This run uses the IHP SG13G2 PDK with a modified .lib file. The gates' delay, capacitance and power values were changed, so the results differ from those of the original IHP SG13G2. The other PDK files (.lef, .gds, wire RC) are unchanged.

[src/rtl/muldiv_pkg.sv]
// Shared encodings for the sequential multiply/divide unit.
// Op codes, FSM state constants and small decode helpers.
package muldiv_pkg;

   typedef logic [1:0] op_t;
   typedef logic [1:0] state_t;

   localparam op_t OP_MUL  = 2'b00;
   localparam op_t OP_MULU = 2'b01;
   localparam op_t OP_DIV  = 2'b10;
   localparam op_t OP_DIVU = 2'b11;

   localparam state_t ST_IDLE = 2'd0;
   localparam state_t ST_CALC = 2'd1;
   localparam state_t ST_FIX  = 2'd2;
   localparam state_t ST_DONE = 2'd3;

   function automatic int cnt_width(input int w);
      return (w > 1) ? $clog2(w) : 1;
   endfunction

   function automatic logic op_is_div(input op_t o);
      return o[1];
   endfunction

   function automatic logic op_signed(input op_t o);
      return ~o[0];
   endfunction

endpackage

[src/rtl/muldiv_iter.sv]
// One combinational iteration of the multiply/divide datapath.
// Booth add/sub + arithmetic shift, or restoring trial-subtract + shift.
module muldiv_iter #(
   parameter int WIDTH = 32
) (
   input  logic             is_div,
   input  logic [WIDTH+1:0] acc_i,
   input  logic [WIDTH-1:0] q_i,
   input  logic             qm1_i,
   input  logic [WIDTH:0]   m_i,
   output logic [WIDTH+1:0] acc_o,
   output logic [WIDTH-1:0] q_o,
   output logic             qm1_o
);

   localparam int W = WIDTH;

   logic [W+1:0] mx;
   logic [W+1:0] bsum;
   logic [W+1:0] sh;
   logic [W+1:0] trial;

   // Single step: Booth digit from {q[0], q[-1]}, or one restoring quotient bit
   always_comb begin
      mx = {m_i[W], m_i};
      case ({q_i[0], qm1_i})
         2'b01:   bsum = acc_i + mx;
         2'b10:   bsum = acc_i - mx;
         default: bsum = acc_i;
      endcase
      sh    = {acc_i[W:0], q_i[W-1]};
      trial = sh - {1'b0, m_i};
      if (is_div) begin
         qm1_o = 1'b0;
         if (!trial[W+1]) begin
            acc_o = trial;
            q_o   = {q_i[W-2:0], 1'b1};
         end else begin
            acc_o = sh;
            q_o   = {q_i[W-2:0], 1'b0};
         end
      end else begin
         acc_o = {bsum[W+1], bsum[W+1:1]};
         q_o   = {bsum[0], q_i[W-1:1]};
         qm1_o = q_i[0];
      end
   end

endmodule

[src/rtl/seq_muldiv_unit.sv]
// Multi-cycle signed/unsigned MUL/DIV unit for the HI/LO result path.
// FSM IDLE->CALC->FIX->DONE; one iteration per CALC cycle.
module seq_muldiv_unit
   import muldiv_pkg::*;
#(
   parameter int WIDTH = 32
) (
   input  logic             clk,
   input  logic             clr,
   input  logic             start,
   input  logic [1:0]       op,
   input  logic [WIDTH-1:0] a,
   input  logic [WIDTH-1:0] b,
   input  logic             flush,
   output logic             busy,
   output logic             done,
   output logic [WIDTH-1:0] hi,
   output logic [WIDTH-1:0] lo,
   output logic             div_by_zero
);

   localparam int W  = WIDTH;
   localparam int CW = cnt_width(WIDTH);

   state_t         state_q, state_d;
   logic [CW-1:0]  cnt_q, cnt_d;
   op_t            op_q, op_d;
   logic [W+1:0]   acc_q, acc_d;
   logic [W-1:0]   q_q, q_d;
   logic           qm1_q, qm1_d;
   logic [W:0]     m_q, m_d;
   logic           qneg_q, qneg_d;
   logic           rneg_q, rneg_d;
   logic           corr_q, corr_d;
   logic           dz_q, dz_d;
   logic [W-1:0]   hi_q, hi_d;
   logic [W-1:0]   lo_q, lo_d;
   logic           done_q, done_d;
   logic           dbz_q, dbz_d;

   logic [W+1:0]   it_acc;
   logic [W-1:0]   it_q;
   logic           it_qm1;

   logic           sgn_in;
   logic [W-1:0]   a_abs;
   logic [W-1:0]   b_abs;
   logic [W-1:0]   quo_n;
   logic [W-1:0]   rem_n;

   muldiv_iter #(
      .WIDTH (WIDTH)
   ) u_iter (
      .is_div (op_is_div(op_q)),
      .acc_i  (acc_q),
      .q_i    (q_q),
      .qm1_i  (qm1_q),
      .m_i    (m_q),
      .acc_o  (it_acc),
      .q_o    (it_q),
      .qm1_o  (it_qm1)
   );

   // Operand magnitudes for division and negated results for sign fix-up
   always_comb begin
      sgn_in = op_signed(op);
      a_abs  = (sgn_in && a[W-1]) ? ('0 - a) : a;
      b_abs  = (sgn_in && b[W-1]) ? ('0 - b) : b;
      quo_n  = '0 - q_q;
      rem_n  = '0 - acc_q[W-1:0];
   end

   // Sequencer: operand load, iteration, fix-up and result publication
   always_comb begin
      state_d = state_q;
      cnt_d   = cnt_q;
      op_d    = op_q;
      acc_d   = acc_q;
      q_d     = q_q;
      qm1_d   = qm1_q;
      m_d     = m_q;
      qneg_d  = qneg_q;
      rneg_d  = rneg_q;
      corr_d  = corr_q;
      dz_d    = dz_q;
      hi_d    = hi_q;
      lo_d    = lo_q;
      dbz_d   = dbz_q;
      done_d  = 1'b0;
      unique case (state_q)
         ST_IDLE: begin
            if (start && !flush) begin
               op_d   = op;
               cnt_d  = CW'(W - 1);
               acc_d  = '0;
               qm1_d  = 1'b0;
               dz_d   = 1'b0;
               state_d = ST_CALC;
               if (op_is_div(op)) begin
                  m_d    = {1'b0, b_abs};
                  q_d    = a_abs;
                  qneg_d = sgn_in & (a[W-1] ^ b[W-1]);
                  rneg_d = sgn_in & a[W-1];
                  corr_d = 1'b0;
                  if (b == '0) begin
                     // Zero divisor skips the iterations entirely
                     acc_d   = {2'b00, a};
                     q_d     = '1;
                     dz_d    = 1'b1;
                     state_d = ST_DONE;
                  end
               end else begin
                  // Multiplicand extended to WIDTH+1 bits by op signedness
                  m_d    = {sgn_in & a[W-1], a};
                  q_d    = b;
                  qneg_d = 1'b0;
                  rneg_d = 1'b0;
                  corr_d = ~sgn_in & b[W-1];
               end
            end
         end
         ST_CALC: begin
            if (flush) begin
               state_d = ST_IDLE;
            end else begin
               acc_d = it_acc;
               q_d   = it_q;
               qm1_d = it_qm1;
               if (cnt_q == '0) begin
                  state_d = ST_FIX;
               end else begin
                  cnt_d = cnt_q - 1'b1;
               end
            end
         end
         ST_FIX: begin
            if (flush) begin
               state_d = ST_IDLE;
            end else begin
               // Unsigned multiplier MSB is the top Booth digit (+M at 2^W)
               if (corr_q) begin
                  acc_d = acc_q + {1'b0, m_q};
               end
               if (qneg_q) begin
                  q_d = quo_n;
               end
               if (rneg_q) begin
                  acc_d = {2'b00, rem_n};
               end
               state_d = ST_DONE;
            end
         end
         ST_DONE: begin
            hi_d    = acc_q[W-1:0];
            lo_d    = q_q;
            dbz_d   = dz_q;
            done_d  = 1'b1;
            state_d = ST_IDLE;
         end
         default: begin
            state_d = ST_IDLE;
         end
      endcase
   end

   // State and datapath registers; asynchronous clear discards all work
   always_ff @(posedge clk or posedge clr) begin
      if (clr) begin
         state_q <= ST_IDLE;
         cnt_q   <= '0;
         op_q    <= OP_MUL;
         acc_q   <= '0;
         q_q     <= '0;
         qm1_q   <= 1'b0;
         m_q     <= '0;
         qneg_q  <= 1'b0;
         rneg_q  <= 1'b0;
         corr_q  <= 1'b0;
         dz_q    <= 1'b0;
         hi_q    <= '0;
         lo_q    <= '0;
         done_q  <= 1'b0;
         dbz_q   <= 1'b0;
      end else begin
         state_q <= state_d;
         cnt_q   <= cnt_d;
         op_q    <= op_d;
         acc_q   <= acc_d;
         q_q     <= q_d;
         qm1_q   <= qm1_d;
         m_q     <= m_d;
         qneg_q  <= qneg_d;
         rneg_q  <= rneg_d;
         corr_q  <= corr_d;
         dz_q    <= dz_d;
         hi_q    <= hi_d;
         lo_q    <= lo_d;
         done_q  <= done_d;
         dbz_q   <= dbz_d;
      end
   end

   assign busy        = (state_q != ST_IDLE);
   assign done        = done_q;
   assign hi          = hi_q;
   assign lo          = lo_q;
   assign div_by_zero = dbz_q;

endmodule

[config.mk]
export PLATFORM = ihp-sg13g2
export DESIGN_NAME = seq_muldiv_unit
export DESIGN_NICKNAME = d
export VERILOG_FILES = /design/src/rtl/muldiv_pkg.sv /design/src/rtl/muldiv_iter.sv /design/src/rtl/seq_muldiv_unit.sv
export SDC_FILE = /design/constraint.sdc
export NUM_CORES = 1
export LEC_CHECK = 0
export ABC_AREA = 1
export BUFFER_PORTS_ARGS = -buffer_cell sg13g2_buf_2
export CORE_MARGIN = 22
export CORE_UTILIZATION = 40
export DETAILED_ROUTE_END_ITERATION = 8
export LIB_FILES = /design/modified/sg13g2_stdcell_typ_1p20V_25C.lib
export MAX_ROUTING_LAYER = Metal4
export SYNTH_ARGS = -nofsm -noshare
export SYNTH_HDL_FRONTEND = slang
export SYNTH_SLANG_ARGS = --single-unit
export TNS_END_PERCENT = 5
[constraint.sdc]
create_clock -name clk -period 8.35 [get_ports clk]
set_input_delay 0.835 -clock clk [delete_from_list [all_inputs] [get_ports clk]]
set_output_delay 0.835 -clock clk [all_outputs]
set_load 0.03 [all_outputs]
[ihp-sg13g2_excerpts/config.mk]
# Some lines of ihp-sg13g2/config.mk
# The design's config.mk overrides what is set with ?=.
export DONT_USE_CELLS += \
sg13g2_lgcp_1 \
sg13g2_sighold \
sg13g2_slgcp_1 \
sg13g2_dfrbp_2
export IO_PLACER_V ?= Metal2
export IO_PLACER_H ?= Metal3
export CORE_MARGIN ?= 17.5
export PLACE_DENSITY ?= 0.65
export MIN_ROUTING_LAYER    ?= Metal2
export MAX_ROUTING_LAYER    ?= Metal5
[ihp-sg13g2_excerpts/tech.lef]
# Some lines of ihp-sg13g2/lef/sg13g2_tech.lef
LAYER Metal2
  TYPE ROUTING ;
  DIRECTION VERTICAL ;
  PITCH 0.48 ;
  WIDTH 0.20 ;
END Metal2
LAYER Metal3
  TYPE ROUTING ;
  DIRECTION HORIZONTAL ;
  PITCH 0.42 ;
  WIDTH 0.20 ;
END Metal3
LAYER Metal4
  TYPE ROUTING ;
  DIRECTION VERTICAL ;
  PITCH 0.48 ;
  WIDTH 0.20 ;
END Metal4
LAYER Metal5
  TYPE ROUTING ;
  DIRECTION HORIZONTAL ;
  PITCH 0.42 ;
  WIDTH 0.20 ;
END Metal5
# Some lines of ihp-sg13g2/lef/sg13g2_stdcell.lef
SITE CoreSite
  CLASS CORE ;
  SIZE 0.48 BY 3.78 ;
END CoreSite
[ihp-sg13g2_excerpts/setRC.tcl]
# Some lines of ihp-sg13g2/setRC.tcl
# kohm/um and pF/um, for estimates until the routed wires are extracted.
set_layer_rc -layer Metal2 -resistance 2.53519E-03 -capacitance 1.69121E-04
set_layer_rc -layer Metal3 -resistance 1.54329E-03 -capacitance 1.82832E-04
set_layer_rc -layer Metal4 -resistance 6.31424E-04 -capacitance 1.66454E-04
set_layer_rc -layer Metal5 -resistance 6.84051E-04 -capacitance 8.57431E-05
set_wire_rc -signal -resistance 2.07259E-03 -capacitance 1.73072E-04
set_wire_rc -clock -resistance 2.48603E-03 -capacitance 1.44812E-04
[ihp-sg13g2_excerpts/modified/cells.lib]
/* Modified .lib (not the original IHP SG13G2 values) */
/* Excerpt of the modified library that the flow read. Cells: for some kinds of gate, the type with
   the most instances after synthesis. Some cells of the worst setup path after synthesis are
   included. Some of that path's arcs have their delay table, with only the index points near the
   path's slews and loads. Where several tables fit an arc's edges, the slowest sets its delay;
   tables that set no delay on this path are left out. Further tables are examples, with their first
   few index points only. Other cells, attributes and tables are omitted. */
/* /design/modified/sg13g2_stdcell_typ_1p20V_25C.lib (modified) */
library (sg13g2_stdcell_typ_1p20V_25C) {
  delay_model : table_lookup;
  capacitive_load_unit (1,pf);
  leakage_power_unit : "1pW";
  time_unit : "1ns";
  voltage_unit : "1V";
  nom_voltage : 1.2;
  power_lut_template (POWER_7x7ds1) {
    variable_1 : input_transition_time;
    variable_2 : total_output_net_capacitance;
  }
  lu_table_template (TIMING_DELAY_7x7ds1) {
    variable_1 : input_net_transition;
    variable_2 : total_output_net_capacitance;
  }
  power_lut_template (passive_POWER_7x1ds1) {
    variable_1 : input_transition_time;
  }
  cell (sg13g2_a21oi_1) {
    area : 9.072;
    cell_leakage_power : 60.6728;
    pin (Y) {
      direction : "output";
      function : "!((A1*A2)+B1)";
      max_capacitance : 0.3;
      internal_power () {
        related_pin : "B1";
        rise_power (POWER_7x7ds1) {
          index_1 ("0.0186, 0.0966, 0.174");
          index_2 ("0.001, 0.0234, 0.039");
          values ( \
            "0.00220478, 0.00264468, 0.0026041", \
            "0.00214634, 0.00240001, 0.00244723", \
            "0.00229774, 0.00232475, 0.00238325" \
          );
        }
      }
    }
    pin (A1) {
      direction : "input";
      capacitance : 0.00253169;
    }
    pin (A2) {
      direction : "input";
      capacitance : 0.00256157;
    }
    pin (B1) {
      direction : "input";
      capacitance : 0.00241776;
    }
  }
  cell (sg13g2_a21oi_2) {
    area : 14.5152;
    pin (Y) {
      direction : "output";
      function : "!((A1*A2)+B1)";
      max_capacitance : 0.6;
      timing () {
        related_pin : "B1";
        timing_sense : negative_unate;
        timing_type : combinational;
        when : "(A1 * !A2)";
        cell_fall (TIMING_DELAY_7x7ds1) {
          index_1 ("0.0186, 0.0966");
          index_2 ("0.001, 0.0468");
          values ( \
            "0.0166337, 0.0613451", \
            "0.0327538, 0.09959" \
          );
        }
      }
    }
    pin (A1) {
      direction : "input";
      capacitance : 0.00488295;
    }
    pin (A2) {
      direction : "input";
      capacitance : 0.00510744;
    }
    pin (B1) {
      direction : "input";
      capacitance : 0.00473769;
    }
  }
  cell (sg13g2_and2_1) {
    area : 9.072;
    cell_leakage_power : 119.721;
    pin (X) {
      direction : "output";
      function : "(A*B)";
      max_capacitance : 0.3;
    }
    pin (A) {
      direction : "input";
      capacitance : 0.00241543;
    }
    pin (B) {
      direction : "input";
      capacitance : 0.00240931;
    }
  }
  cell (sg13g2_and3_1) {
    area : 12.7008;
    pin (X) {
      direction : "output";
      function : "(A*B*C)";
      max_capacitance : 0.3;
      timing () {
        related_pin : "A";
        timing_sense : positive_unate;
        timing_type : combinational;
        cell_rise (TIMING_DELAY_7x7ds1) {
          index_1 ("0.0966, 0.174");
          index_2 ("0.001, 0.0234");
          values ( \
            "0.074237, 0.120669", \
            "0.0883579, 0.135726" \
          );
        }
      }
    }
    pin (A) {
      direction : "input";
      capacitance : 0.00240893;
    }
    pin (B) {
      direction : "input";
      capacitance : 0.00238869;
    }
    pin (C) {
      direction : "input";
      capacitance : 0.00239636;
    }
  }
  cell (sg13g2_buf_1) {
    area : 7.2576;
    cell_leakage_power : 97.079;
    pin (X) {
      direction : "output";
      function : "A";
      max_capacitance : 0.3;
    }
    pin (A) {
      direction : "input";
      capacitance : 0.00208232;
    }
  }
  cell (sg13g2_buf_4) {
    area : 14.5152;
    pin (X) {
      direction : "output";
      function : "A";
      max_capacitance : 1.2;
      timing () {
        related_pin : "A";
        timing_sense : positive_unate;
        timing_type : combinational;
        cell_fall (TIMING_DELAY_7x7ds1) {
          index_1 ("0.0186, 0.0966");
          index_2 ("0.001, 0.0936");
          values ( \
            "0.0487068, 0.0987839", \
            "0.0778792, 0.128743" \
          );
        }
      }
    }
    pin (A) {
      direction : "input";
      capacitance : 0.00340598;
    }
  }
  cell (sg13g2_dfrbpq_1) {
    area : 48.9888;
    cell_leakage_power : 444.149;
    pin (Q) {
      direction : "output";
      function : "IQ";
      max_capacitance : 0.3;
      timing () {
        related_pin : "CLK";
        timing_sense : non_unate;
        timing_type : rising_edge;
        cell_rise (TIMING_DELAY_7x7ds1) {
          index_1 ("0.0186, 0.0966");
          index_2 ("0.001, 0.0234");
          values ( \
            "0.171943, 0.243712", \
            "0.213271, 0.285672" \
          );
        }
      }
    }
    pin (CLK) {
      direction : "input";
      capacitance : 0.00299125;
      internal_power () {
        rise_power (passive_POWER_7x1ds1) {
          index_1 ("0.0186, 0.0966");
          values ( \
            "0.0112677, 0.0108737" \
          );
        }
      }
    }
    pin (D) {
      direction : "input";
      capacitance : 0.00153319;
    }
    pin (RESET_B) {
      direction : "input";
      capacitance : 0.00549359;
    }
    ff (IQ,IQN) {
      clear : "RESET_B'";
      clocked_on : "CLK";
      next_state : "D";
    }
  }
  cell (sg13g2_inv_1) {
    area : 5.4432;
    cell_leakage_power : 51.6626;
    pin (Y) {
      direction : "output";
      function : "!(A)";
      max_capacitance : 0.3;
      timing () {
        related_pin : "A";
        timing_sense : negative_unate;
        timing_type : combinational;
        cell_rise (TIMING_DELAY_7x7ds1) {
          index_1 ("0.0186, 0.0966, 0.174");
          index_2 ("0.001, 0.0234");
          values ( \
            "0.0137783, 0.0568809", \
            "0.0266884, 0.0853439", \
            "0.0331377, 0.10789" \
          );
        }
      }
    }
    pin (A) {
      direction : "input";
      capacitance : 0.00298215;
    }
  }
  cell (sg13g2_nand2_1) {
    area : 7.2576;
    cell_leakage_power : 68.2463;
    pin (Y) {
      direction : "output";
      function : "!(A*B)";
      max_capacitance : 0.3;
    }
    pin (A) {
      direction : "input";
      capacitance : 0.00303023;
    }
    pin (B) {
      direction : "input";
      capacitance : 0.00312703;
    }
  }
  cell (sg13g2_nand3b_1) {
    area : 12.7008;
    pin (Y) {
      direction : "output";
      function : "!(!A_N*B*C)";
      max_capacitance : 0.3;
      timing () {
        related_pin : "B";
        timing_sense : negative_unate;
        timing_type : combinational;
        cell_fall (TIMING_DELAY_7x7ds1) {
          index_1 ("0.0186, 0.0966, 0.174");
          index_2 ("0.001, 0.0234");
          values ( \
            "0.0539822, 0.184723", \
            "0.0777868, 0.216901", \
            "0.0940953, 0.246758" \
          );
        }
      }
    }
    pin (A_N) {
      direction : "input";
      capacitance : 0.00233369;
    }
    pin (B) {
      direction : "input";
      capacitance : 0.00312174;
    }
    pin (C) {
      direction : "input";
      capacitance : 0.00313933;
    }
  }
  cell (sg13g2_nor2_1) {
    area : 7.2576;
    cell_leakage_power : 76.2896;
    pin (Y) {
      direction : "output";
      function : "!(A+B)";
      max_capacitance : 0.3;
      internal_power () {
        related_pin : "B";
        rise_power (POWER_7x7ds1) {
          index_1 ("0.0186, 0.0966");
          index_2 ("0.001, 0.0234, 0.039");
          values ( \
            "0.00201821, 0.00239569, 0.00239796", \
            "0.00194284, 0.00216684, 0.00219893" \
          );
        }
      }
    }
    pin (A) {
      direction : "input";
      capacitance : 0.00334475;
    }
    pin (B) {
      direction : "input";
      capacitance : 0.00321097;
    }
  }
  cell (sg13g2_nor3_1) {
    area : 9.072;
    pin (Y) {
      direction : "output";
      function : "!(A+B+C)";
      max_capacitance : 0.3;
      timing () {
        related_pin : "C";
        timing_sense : negative_unate;
        timing_type : combinational;
        cell_rise (TIMING_DELAY_7x7ds1) {
          index_1 ("0.0186, 0.0966, 0.174");
          index_2 ("0.001, 0.0234");
          values ( \
            "0.0456251, 0.212399", \
            "0.0663402, 0.236816", \
            "0.0800101, 0.261987" \
          );
        }
      }
    }
    pin (A) {
      direction : "input";
      capacitance : 0.00331208;
    }
    pin (B) {
      direction : "input";
      capacitance : 0.00332449;
    }
    pin (C) {
      direction : "input";
      capacitance : 0.00318864;
    }
  }
  cell (sg13g2_o21ai_1) {
    area : 9.072;
    cell_leakage_power : 131.706;
    pin (Y) {
      direction : "output";
      function : "!((A1+A2)*B1)";
      max_capacitance : 0.3;
      timing () {
        related_pin : "A2";
        timing_sense : negative_unate;
        timing_type : combinational;
        cell_rise (TIMING_DELAY_7x7ds1) {
          index_1 ("0.0186, 0.0966, 0.174");
          index_2 ("0.001, 0.0234");
          values ( \
            "0.0637473, 0.235837", \
            "0.0958082, 0.274671", \
            "0.118311, 0.312607" \
          );
        }
      }
    }
    pin (A1) {
      direction : "input";
      capacitance : 0.00289953;
    }
    pin (A2) {
      direction : "input";
      capacitance : 0.00287292;
    }
    pin (B1) {
      direction : "input";
      capacitance : 0.00276028;
    }
  }
  cell (sg13g2_or3_1) {
    area : 12.7008;
    cell_leakage_power : 120.704;
    pin (X) {
      direction : "output";
      function : "(A+B+C)";
      max_capacitance : 0.3;
      timing () {
        related_pin : "A";
        timing_sense : positive_unate;
        timing_type : combinational;
        cell_rise (TIMING_DELAY_7x7ds1) {
          index_1 ("0.0186, 0.0966");
          index_2 ("0.001, 0.0234");
          values ( \
            "0.0406705, 0.0832841", \
            "0.0664285, 0.109291" \
          );
        }
      }
    }
    pin (A) {
      direction : "input";
      capacitance : 0.00215321;
    }
    pin (B) {
      direction : "input";
      capacitance : 0.00209793;
    }
    pin (C) {
      direction : "input";
      capacitance : 0.00199456;
    }
  }
  cell (sg13g2_xnor2_1) {
    area : 14.5152;
    cell_leakage_power : 126.599;
    pin (Y) {
      direction : "output";
      function : "!(A^B)";
      max_capacitance : 0.3;
      timing () {
        related_pin : "A";
        timing_sense : non_unate;
        timing_type : combinational;
        cell_rise (TIMING_DELAY_7x7ds1) {
          index_1 ("0.0186, 0.0966, 0.174");
          index_2 ("0.001, 0.0234, 0.039");
          values ( \
            "0.0582038, 0.199464, 0.295691", \
            "0.0876734, 0.233884, 0.330501", \
            "0.105981, 0.263613, 0.361064" \
          );
        }
      }
    }
    pin (A) {
      direction : "input";
      capacitance : 0.00584666;
    }
    pin (B) {
      direction : "input";
      capacitance : 0.00529184;
    }
  }
}
Results with the modified .lib:
-- Yosys cells after proc, flatten, opt, wreduce, memory -nomap -nowiden
Cells that the tools add are included.
- eq/ne operators: 12
- reduce and logical (&&, ||, !) cells: 16
- multiplexer cells: 44
- $add $sub $neg: 9
- bitwise operators: 5
- operator list (cell ; count):
    two-way mux 32 bit ; 11
    two-way mux 34 bit ; 7
    subtractor 1 x 32 -> 32 bit (first input constant) ; 4
    case mux 34 bit (3 select lines) ; 1
    case mux 32 bit (3 select lines) ; 1
    case mux 34 bit (2 select lines) ; 1
    adder 34 x 33 -> 34 bit ; 1
    adder 34 bit ; 1
    subtractor 34 x 33 -> 34 bit ; 1
    subtractor 34 bit ; 1
    two-way mux 33 bit ; 1
    zero test 32 bit ; 1
    two-way mux 5 bit ; 3
    two-way mux 2 bit ; 6
    two-way mux 1 bit ; 10
    != test 2 bit (second input constant) ; 5
    case mux 5 bit (2 select lines) ; 1
    AND reduction 5 bit ; 2
    case mux 2 bit (4 select lines) ; 1
    == test 2 bit (second input constant) ; 3
    != test 3 bit (second input constant) ; 2
    zero test 5 bit ; 1
    subtractor 5 x 1 -> 5 bit (second input constant) ; 1
    == test 2 x 1 -> 1 bit (second input constant) ; 2
    12 further kinds ; 18
- flip-flop bits (word level): 179
- output and inout bits: 67
- word-level logic and storage cells: 101
- bits of input ports: 70

-- Logic depth before layout (Yosys ltp)
- word-level depth: 7
- mapped depth: 57
- gate-level depth less buffers: 56

-- Hierarchy
A second synthesis with hierarchy kept.
- cell total of the unflattened synthesis: 2530
- area, all modules: 30922.1 um^2
- modules (own cells, without submodules) (module ; cells each ; sequential area each (um^2) ; area an instance (um^2) ; instances):
    seq_muldiv_unit ; 1621 ; 8720.0 ; 22165.1 ; 1
    muldiv_iter ; 909 ; 0.0 ; 8757.0 ; 1

-- Worst setup path before layout
OpenSTA, ideal clock, no wires.
- path kind: input to register
- start: input b[1]
- end: register acc_q[31]
- required time: 8.222 ns
- arrival: 2.911 ns
- stages: 25
- setup slack: 5.311 ns
- buffers on the path: 3
- setup time: 0.128 ns
- cell sequence: buf_2 nor4_2 nand3b_1 nor4_2 nand2_2 nor4_2 nand2_1 nor4_2 nand2_2 nor4_2 nand2_1 nor2_1 nand2_1 nor4_2 and3_1 nand2_1 nor3_1 and2_1 buf_2 nand2_1 buf_4 o21ai_1 a21oi_2 nor2b_2 nor2b_2
- longest elaborated chain between the ends: 5
- RTL lines (item ; line ; RTL):
    start, declared ; seq_muldiv_unit.sv:13 ; input logic [WIDTH-1:0] b,
    zero test 32 bit ; seq_muldiv_unit.sv:105 ; if (b == '0) begin
    two-way mux 32 bit ; seq_muldiv_unit.sv:105 ;
    two-way mux 32 bit ; seq_muldiv_unit.sv:99 ; if (op_is_div(op)) begin
    two-way mux 34 bit ; seq_muldiv_unit.sv:92 ; if (start && !flush) begin
    case mux 34 bit (3 select lines) ; seq_muldiv_unit.sv:90 ; unique case (state_q)
    end signal, assigned ; seq_muldiv_unit.sv:172 ; acc_q <= '0;
    end signal, assigned ; seq_muldiv_unit.sv:188 ; acc_q <= acc_d;
    end, declared ; seq_muldiv_unit.sv:28 ; logic [W+1:0] acc_q, acc_d;
Every way passes these cells. The select of a mux whose other input is x is not followed.
A chain may end at the register's enable or synchronous reset.

-- Worst setup path after layout
- start: input b[1]
- end: register acc_q[23]
The elaborated chain is that of the path after synthesis.

-- Use of the excerpt's cells after synthesis
- instances and area (cell ; count ; area (um^2)):
    nor2_1 ; 528 ; 3832.0
    a21oi_1 ; 417 ; 3783.0
    inv_1 ; 264 ; 1437.0
    dfrbpq_1 ; 178 ; 8720.0
    o21ai_1 ; 171 ; 1551.3
    nand2_1 ; 154 ; 1117.7
    buf_1 ; 115 ; 834.6
    xnor2_1 ; 112 ; 1625.7
    nor3_1 ; 58 ; 526.2
    and2_1 ; 36 ; 326.6
    a21oi_2 ; 29 ; 420.9
    buf_4 ; 16 ; 232.2
    or3_1 ; 13 ; 165.1
    and3_1 ; 10 ; 127.0
    nand3b_1 ; 4 ; 50.8
    other types (27) ; 598 ; 8381.2
    all cells ; 2703 ; 33131.5

-- Slew, load and delay along the worst setup path after synthesis
OpenSTA, ideal clock, no wires.
- path kind: input to register
- arrival at the input port: 0.8350 ns
- arc by arc (cell ; pins ; edge in and out ; slew at the input (ns) ; load capacitance (pF) ; cell delay (ns) ; arrival at the output (ns)):
    buf_2 ; A->X ; fall->fall ; 0.0000 ; 0.0184 ; 0.0590 ; 0.8940
    nor4_2 ; A->Y ; fall->rise ; 0.0316 ; 0.0090 ; 0.1358 ; 1.0299
    nand3b_1 ; B->Y ; rise->fall ; 0.1139 ; 0.0121 ; 0.1517 ; 1.1815
    nor4_2 ; D->Y ; fall->rise ; 0.1263 ; 0.0118 ; 0.1327 ; 1.3142
    nand2_2 ; A->Y ; rise->fall ; 0.1402 ; 0.0090 ; 0.0758 ; 1.3900
    nor4_2 ; D->Y ; fall->rise ; 0.0568 ; 0.0089 ; 0.1013 ; 1.4912
    nand2_1 ; A->Y ; rise->fall ; 0.1148 ; 0.0090 ; 0.0943 ; 1.5855
    nor4_2 ; D->Y ; fall->rise ; 0.0746 ; 0.0118 ; 0.1205 ; 1.7060
    nand2_2 ; A->Y ; rise->fall ; 0.1354 ; 0.0090 ; 0.0748 ; 1.7808
    nor4_2 ; D->Y ; fall->rise ; 0.0561 ; 0.0089 ; 0.1011 ; 1.8819
    nand2_1 ; A->Y ; rise->fall ; 0.1148 ; 0.0031 ; 0.0645 ; 1.9464
    nor2_1 ; B->Y ; fall->rise ; 0.0461 ; 0.0089 ; 0.0760 ; 2.0224
    nand2_1 ; A->Y ; rise->fall ; 0.0786 ; 0.0090 ; 0.0830 ; 2.1054
    nor4_2 ; D->Y ; fall->rise ; 0.0688 ; 0.0082 ; 0.1010 ; 2.2063
    and3_1 ; A->X ; rise->rise ; 0.1113 ; 0.0064 ; 0.0881 ; 2.2944
    nand2_1 ; A->Y ; rise->fall ; 0.0285 ; 0.0060 ; 0.0525 ; 2.3469
    nor3_1 ; C->Y ; fall->rise ; 0.0459 ; 0.0057 ; 0.0882 ; 2.4352
    and2_1 ; A->X ; rise->rise ; 0.0942 ; 0.0024 ; 0.0622 ; 2.4974
    buf_2 ; A->X ; rise->rise ; 0.0163 ; 0.0092 ; 0.0527 ; 2.5501
    nand2_1 ; A->Y ; rise->fall ; 0.0240 ; 0.0033 ; 0.0397 ; 2.5898
    buf_4 ; A->X ; fall->fall ; 0.0309 ; 0.0597 ; 0.0852 ; 2.6749
    o21ai_1 ; A2->Y ; fall->rise ; 0.0462 ; 0.0049 ; 0.1052 ; 2.7801
    a21oi_2 ; B1->Y ; rise->fall ; 0.0957 ; 0.0029 ; 0.0353 ; 2.8154
    nor2b_2 ; B_N->Y ; fall->fall ; 0.0300 ; 0.0061 ; 0.0681 ; 2.8835
    nor2b_2 ; A->Y ; fall->rise ; 0.0229 ; 0.0015 ; 0.0277 ; 2.9112
- arrival: 2.9112 ns
- required time: 8.2222 ns
- setup slack: 5.3110 ns

Results with the modified .lib:
==> impl_metrics.tcl <==
set metrics [dict create \
    areaGrowthSynthToFinish_pct 2.68 \
    routabilityCongestion 0.659 \
    cts_tree "done" \
    h-tree-depth 5 \
    cts_buffer_depth 3 \
    relSlewSlack_pct 78.7 \
    dp_cells 2780 \
    synth_comb_area_leader "simple AND/OR/NAND/NOR gates" \
    crit_path_start_kind "input pin" \
    r2r_cells 43 \
    instances_no_fill 2843 \
    yosys-top-cells-area "dfrbpq_1 26%, nor2_1 12%, a21oi_1 11%" \
    globalRouteOverflowTotal 0 \
    powerDensity_nw_per_um2 211 \
    num_vias 18500 \
    fmax_mhz 260 \
    violations "fanout limit" \
    setup_tns_ns 0 \
    syn-num-nets 2773 \
    start_util_pct 40.6 \
    synth_mux_area_share_pct 0 \
    grt_use_metal3_pct 16.3 \
    gr-usage-all-layers_pct 13.8 \
    worstPathArrival_ns 3.93 \
    die_w_um 332 \
    cts_hold_buffers 0 \
    synth_common_cells "528 x nor2_1, 417 x a21oi_1, 264 x inv_1, 178 x dfrbpq_1, 171 x o21ai_1" \
    slowest_delay_ns 0.42 \
    fin_worst_skew_ns 0.00454 \
    setup_ws_ns 4.50 \
    outcome "finished with violations" \
    ys_seq_area_share_pct 26.3 \
    path_max_fanout 8 \
    maxCapViolCount 0 \
    synth_cell_type_count 42 \
    cts-root-buf "buf_16" \
    ioPinCount 137 \
    clk_latency_ns 0.22 \
    hold_class "flip-flop to flip-flop" \
    wl_mm 85.8 \
    grt_use_metal2_pct 23.8 \
    dieArea_um2 110000 \
    metal4_usage_pct 0.691 \
    antenna_found_initial 0 \
    cts_buffers 49 \
    vdd_drop_max_v 0.00339 \
    fin_area_um2 34000 \
    power_leakage_uw 3.20 \
    rows 75 \
    path_class "input pin to flip-flop" \
    crit_required_ns 8.43 \
    die_y_um 332 \
    fin_nets 2901 \
    synth_ff_type "dfrbpq_1" \
    synth_area_um2 33100 \
    dpl_cell_area_um2 31700 \
    rsz0062_at_grt "false" \
    dr.pass1.iters 7 \
    top_usage_layer "Metal2" \
    wl_per_cell_um 30.2 \
    fin_crit_sh_pct 46.1 \
    yosysMostFrequentCell "nor2_1" \
    cts_setup_buffers 0 \
    setup_violations 0 \
    final_layout_size_suffix_gt1_share_pct 14.5 \
    max_slew.worst_pin.slew_ns 0.535 \
    ant_nets 0 \
    grt_pass1_wl_mm 129 \
    slew_viol_final 0 \
    cts_resized 0 \
    dp_slack_ns 4.34 \
    grt_pass1_vias 18000 \
    synthCells 2703 \
    r2r_setup_slack_ns 4.62 \
    hold_violations 0 \
    holdWs_ns 0.296 \
    grt_max_degree 17 \
    cp_common_cell "nor4_2" \
    synth_top_cell_by_area "dfrbpq_1" \
    crit_slowest_cell "nand2_1" \
    taps 0 \
    r2r_start "acc_q[0]" \
    timing.critical_path.to_type "flip-flop" \
    synth_compound_area_share_pct 23.0 \
    place_hpwl_mm 70.5 \
    vias_per_cell 6.51 \
    synth_seq_cells 178 \
    syn_area_per_cell_um2 12.3 \
    fanout_violations 1 \
    synth-simple-area-share_pct 26.3 \
    port_buffers 136 \
    num_antenna_cells 0 \
    synth-xor-area-share_pct 6.13 \
    clkTransAtPathRegs_ns 0.02 \
    r2r_end "acc_q[10]" \
    cts_sinks 178 \
    yosysWarnings 1 \
    core_area_um2 81500 \
    startpoint "b[1]" \
    post-route-min-period_ns 3.85 \
    drt_iter0_drc 1357 \
    drc 0 \
    synth_top_area_share_pct 26.3 \
    critPathCapture "acc_q[23]" \
]
-- cell usage in the layout, fill, tap and decap left out, types with 27 or more instances in the layout --
cell        n
nor2_1    528
a21oi_1   417
inv_1     278
buf_1     187
dfrbpq_1  178
o21ai_1   171
nand2_1   154
buf_2     136
xnor2_1   112
a22oi_1    82
nor2_2     69
nor3_1     58
inv_2      51
buf_16     49
nor2b_1    45
a21o_1     37
and2_1     36
a221oi_1   35
a21oi_2    29
xor2_1     28
nand2_2    27
-- cells by family after synthesis --
group,count (synthesis)
flip-flops,178
XOR/XNOR,140
AND/OR/NAND/NOR,1039
buffers and inverters,575
AO/OA/AOI/OAI,771
-- sequential cells by signal, summed over array words and instances (netlist names) --
| name | flops |
|---|---|
| acc_q | 34 |
| cnt_q | 5 |
| corr_q | 1 |
| div_by_zero | 1 |
| done | 1 |
| dz_q | 1 |
| hi | 32 |
| lo | 32 |
| m_q | 33 |
| op_q | 1 |
| q_q | 32 |
| qm1_q | 1 |
| qneg_q | 1 |
| rneg_q | 1 |
| state_q | 2 |
-- cell type report --
class | instances | area, µm²
fillers | 5245 | 47500
multi-input cells | 1950 | 18400
flip-flops and latches | 178 | 8720
repair buffers | 323 | 2590
clock buffers | 49 | 2220
inverters | 329 | 2040
clock inverters | 14 | 76.2
-- how the worst min path moves through the flow --
stage	slack, ns	depth (start not counted)	start	endpoint
global placement	0.28	2	dz_q	div_by_zero
floorplan	0.26	2	dz_q	div_by_zero
detailed placement	0.29	2	lo[12]	lo[12]
global route	0.30	2	dz_q	div_by_zero
CTS	0.30	2	dz_q	div_by_zero
finish	0.30	2	dz_q	div_by_zero
-- stage by stage --
step | total power (µW) | util [%]
final | 7180 | 41.7
after global routing | 7680 | 41.7
after CTS | 7140 | 41.7
after detailed placement | 6000 | 38.9
after global placement | 5920 | 38.9
after floorplan | 5440 | -
-- worst max-delay path: cells and delay by family --
family                 cells  cell delay (ns)
and+or+nand+nor           19             2.55
buffers and inverters      4             0.39
AOI/OAI and AO/OA          2             0.15
-- metal layers --
metal / wire length (µm) / up-vias
Metal4: 5750 / 0
Metal1: - / 9146
Metal2: 41100 / 8546
Metal5: 0 / -
Metal3: 39000 / 805
-- where the power goes --
part / switching [µW] / internal (µW)
clock network: 356 / 756
logic: 2420 / 1560
registers: 322 / 1760
Note: power is estimated with default switching activity, not from simulation.
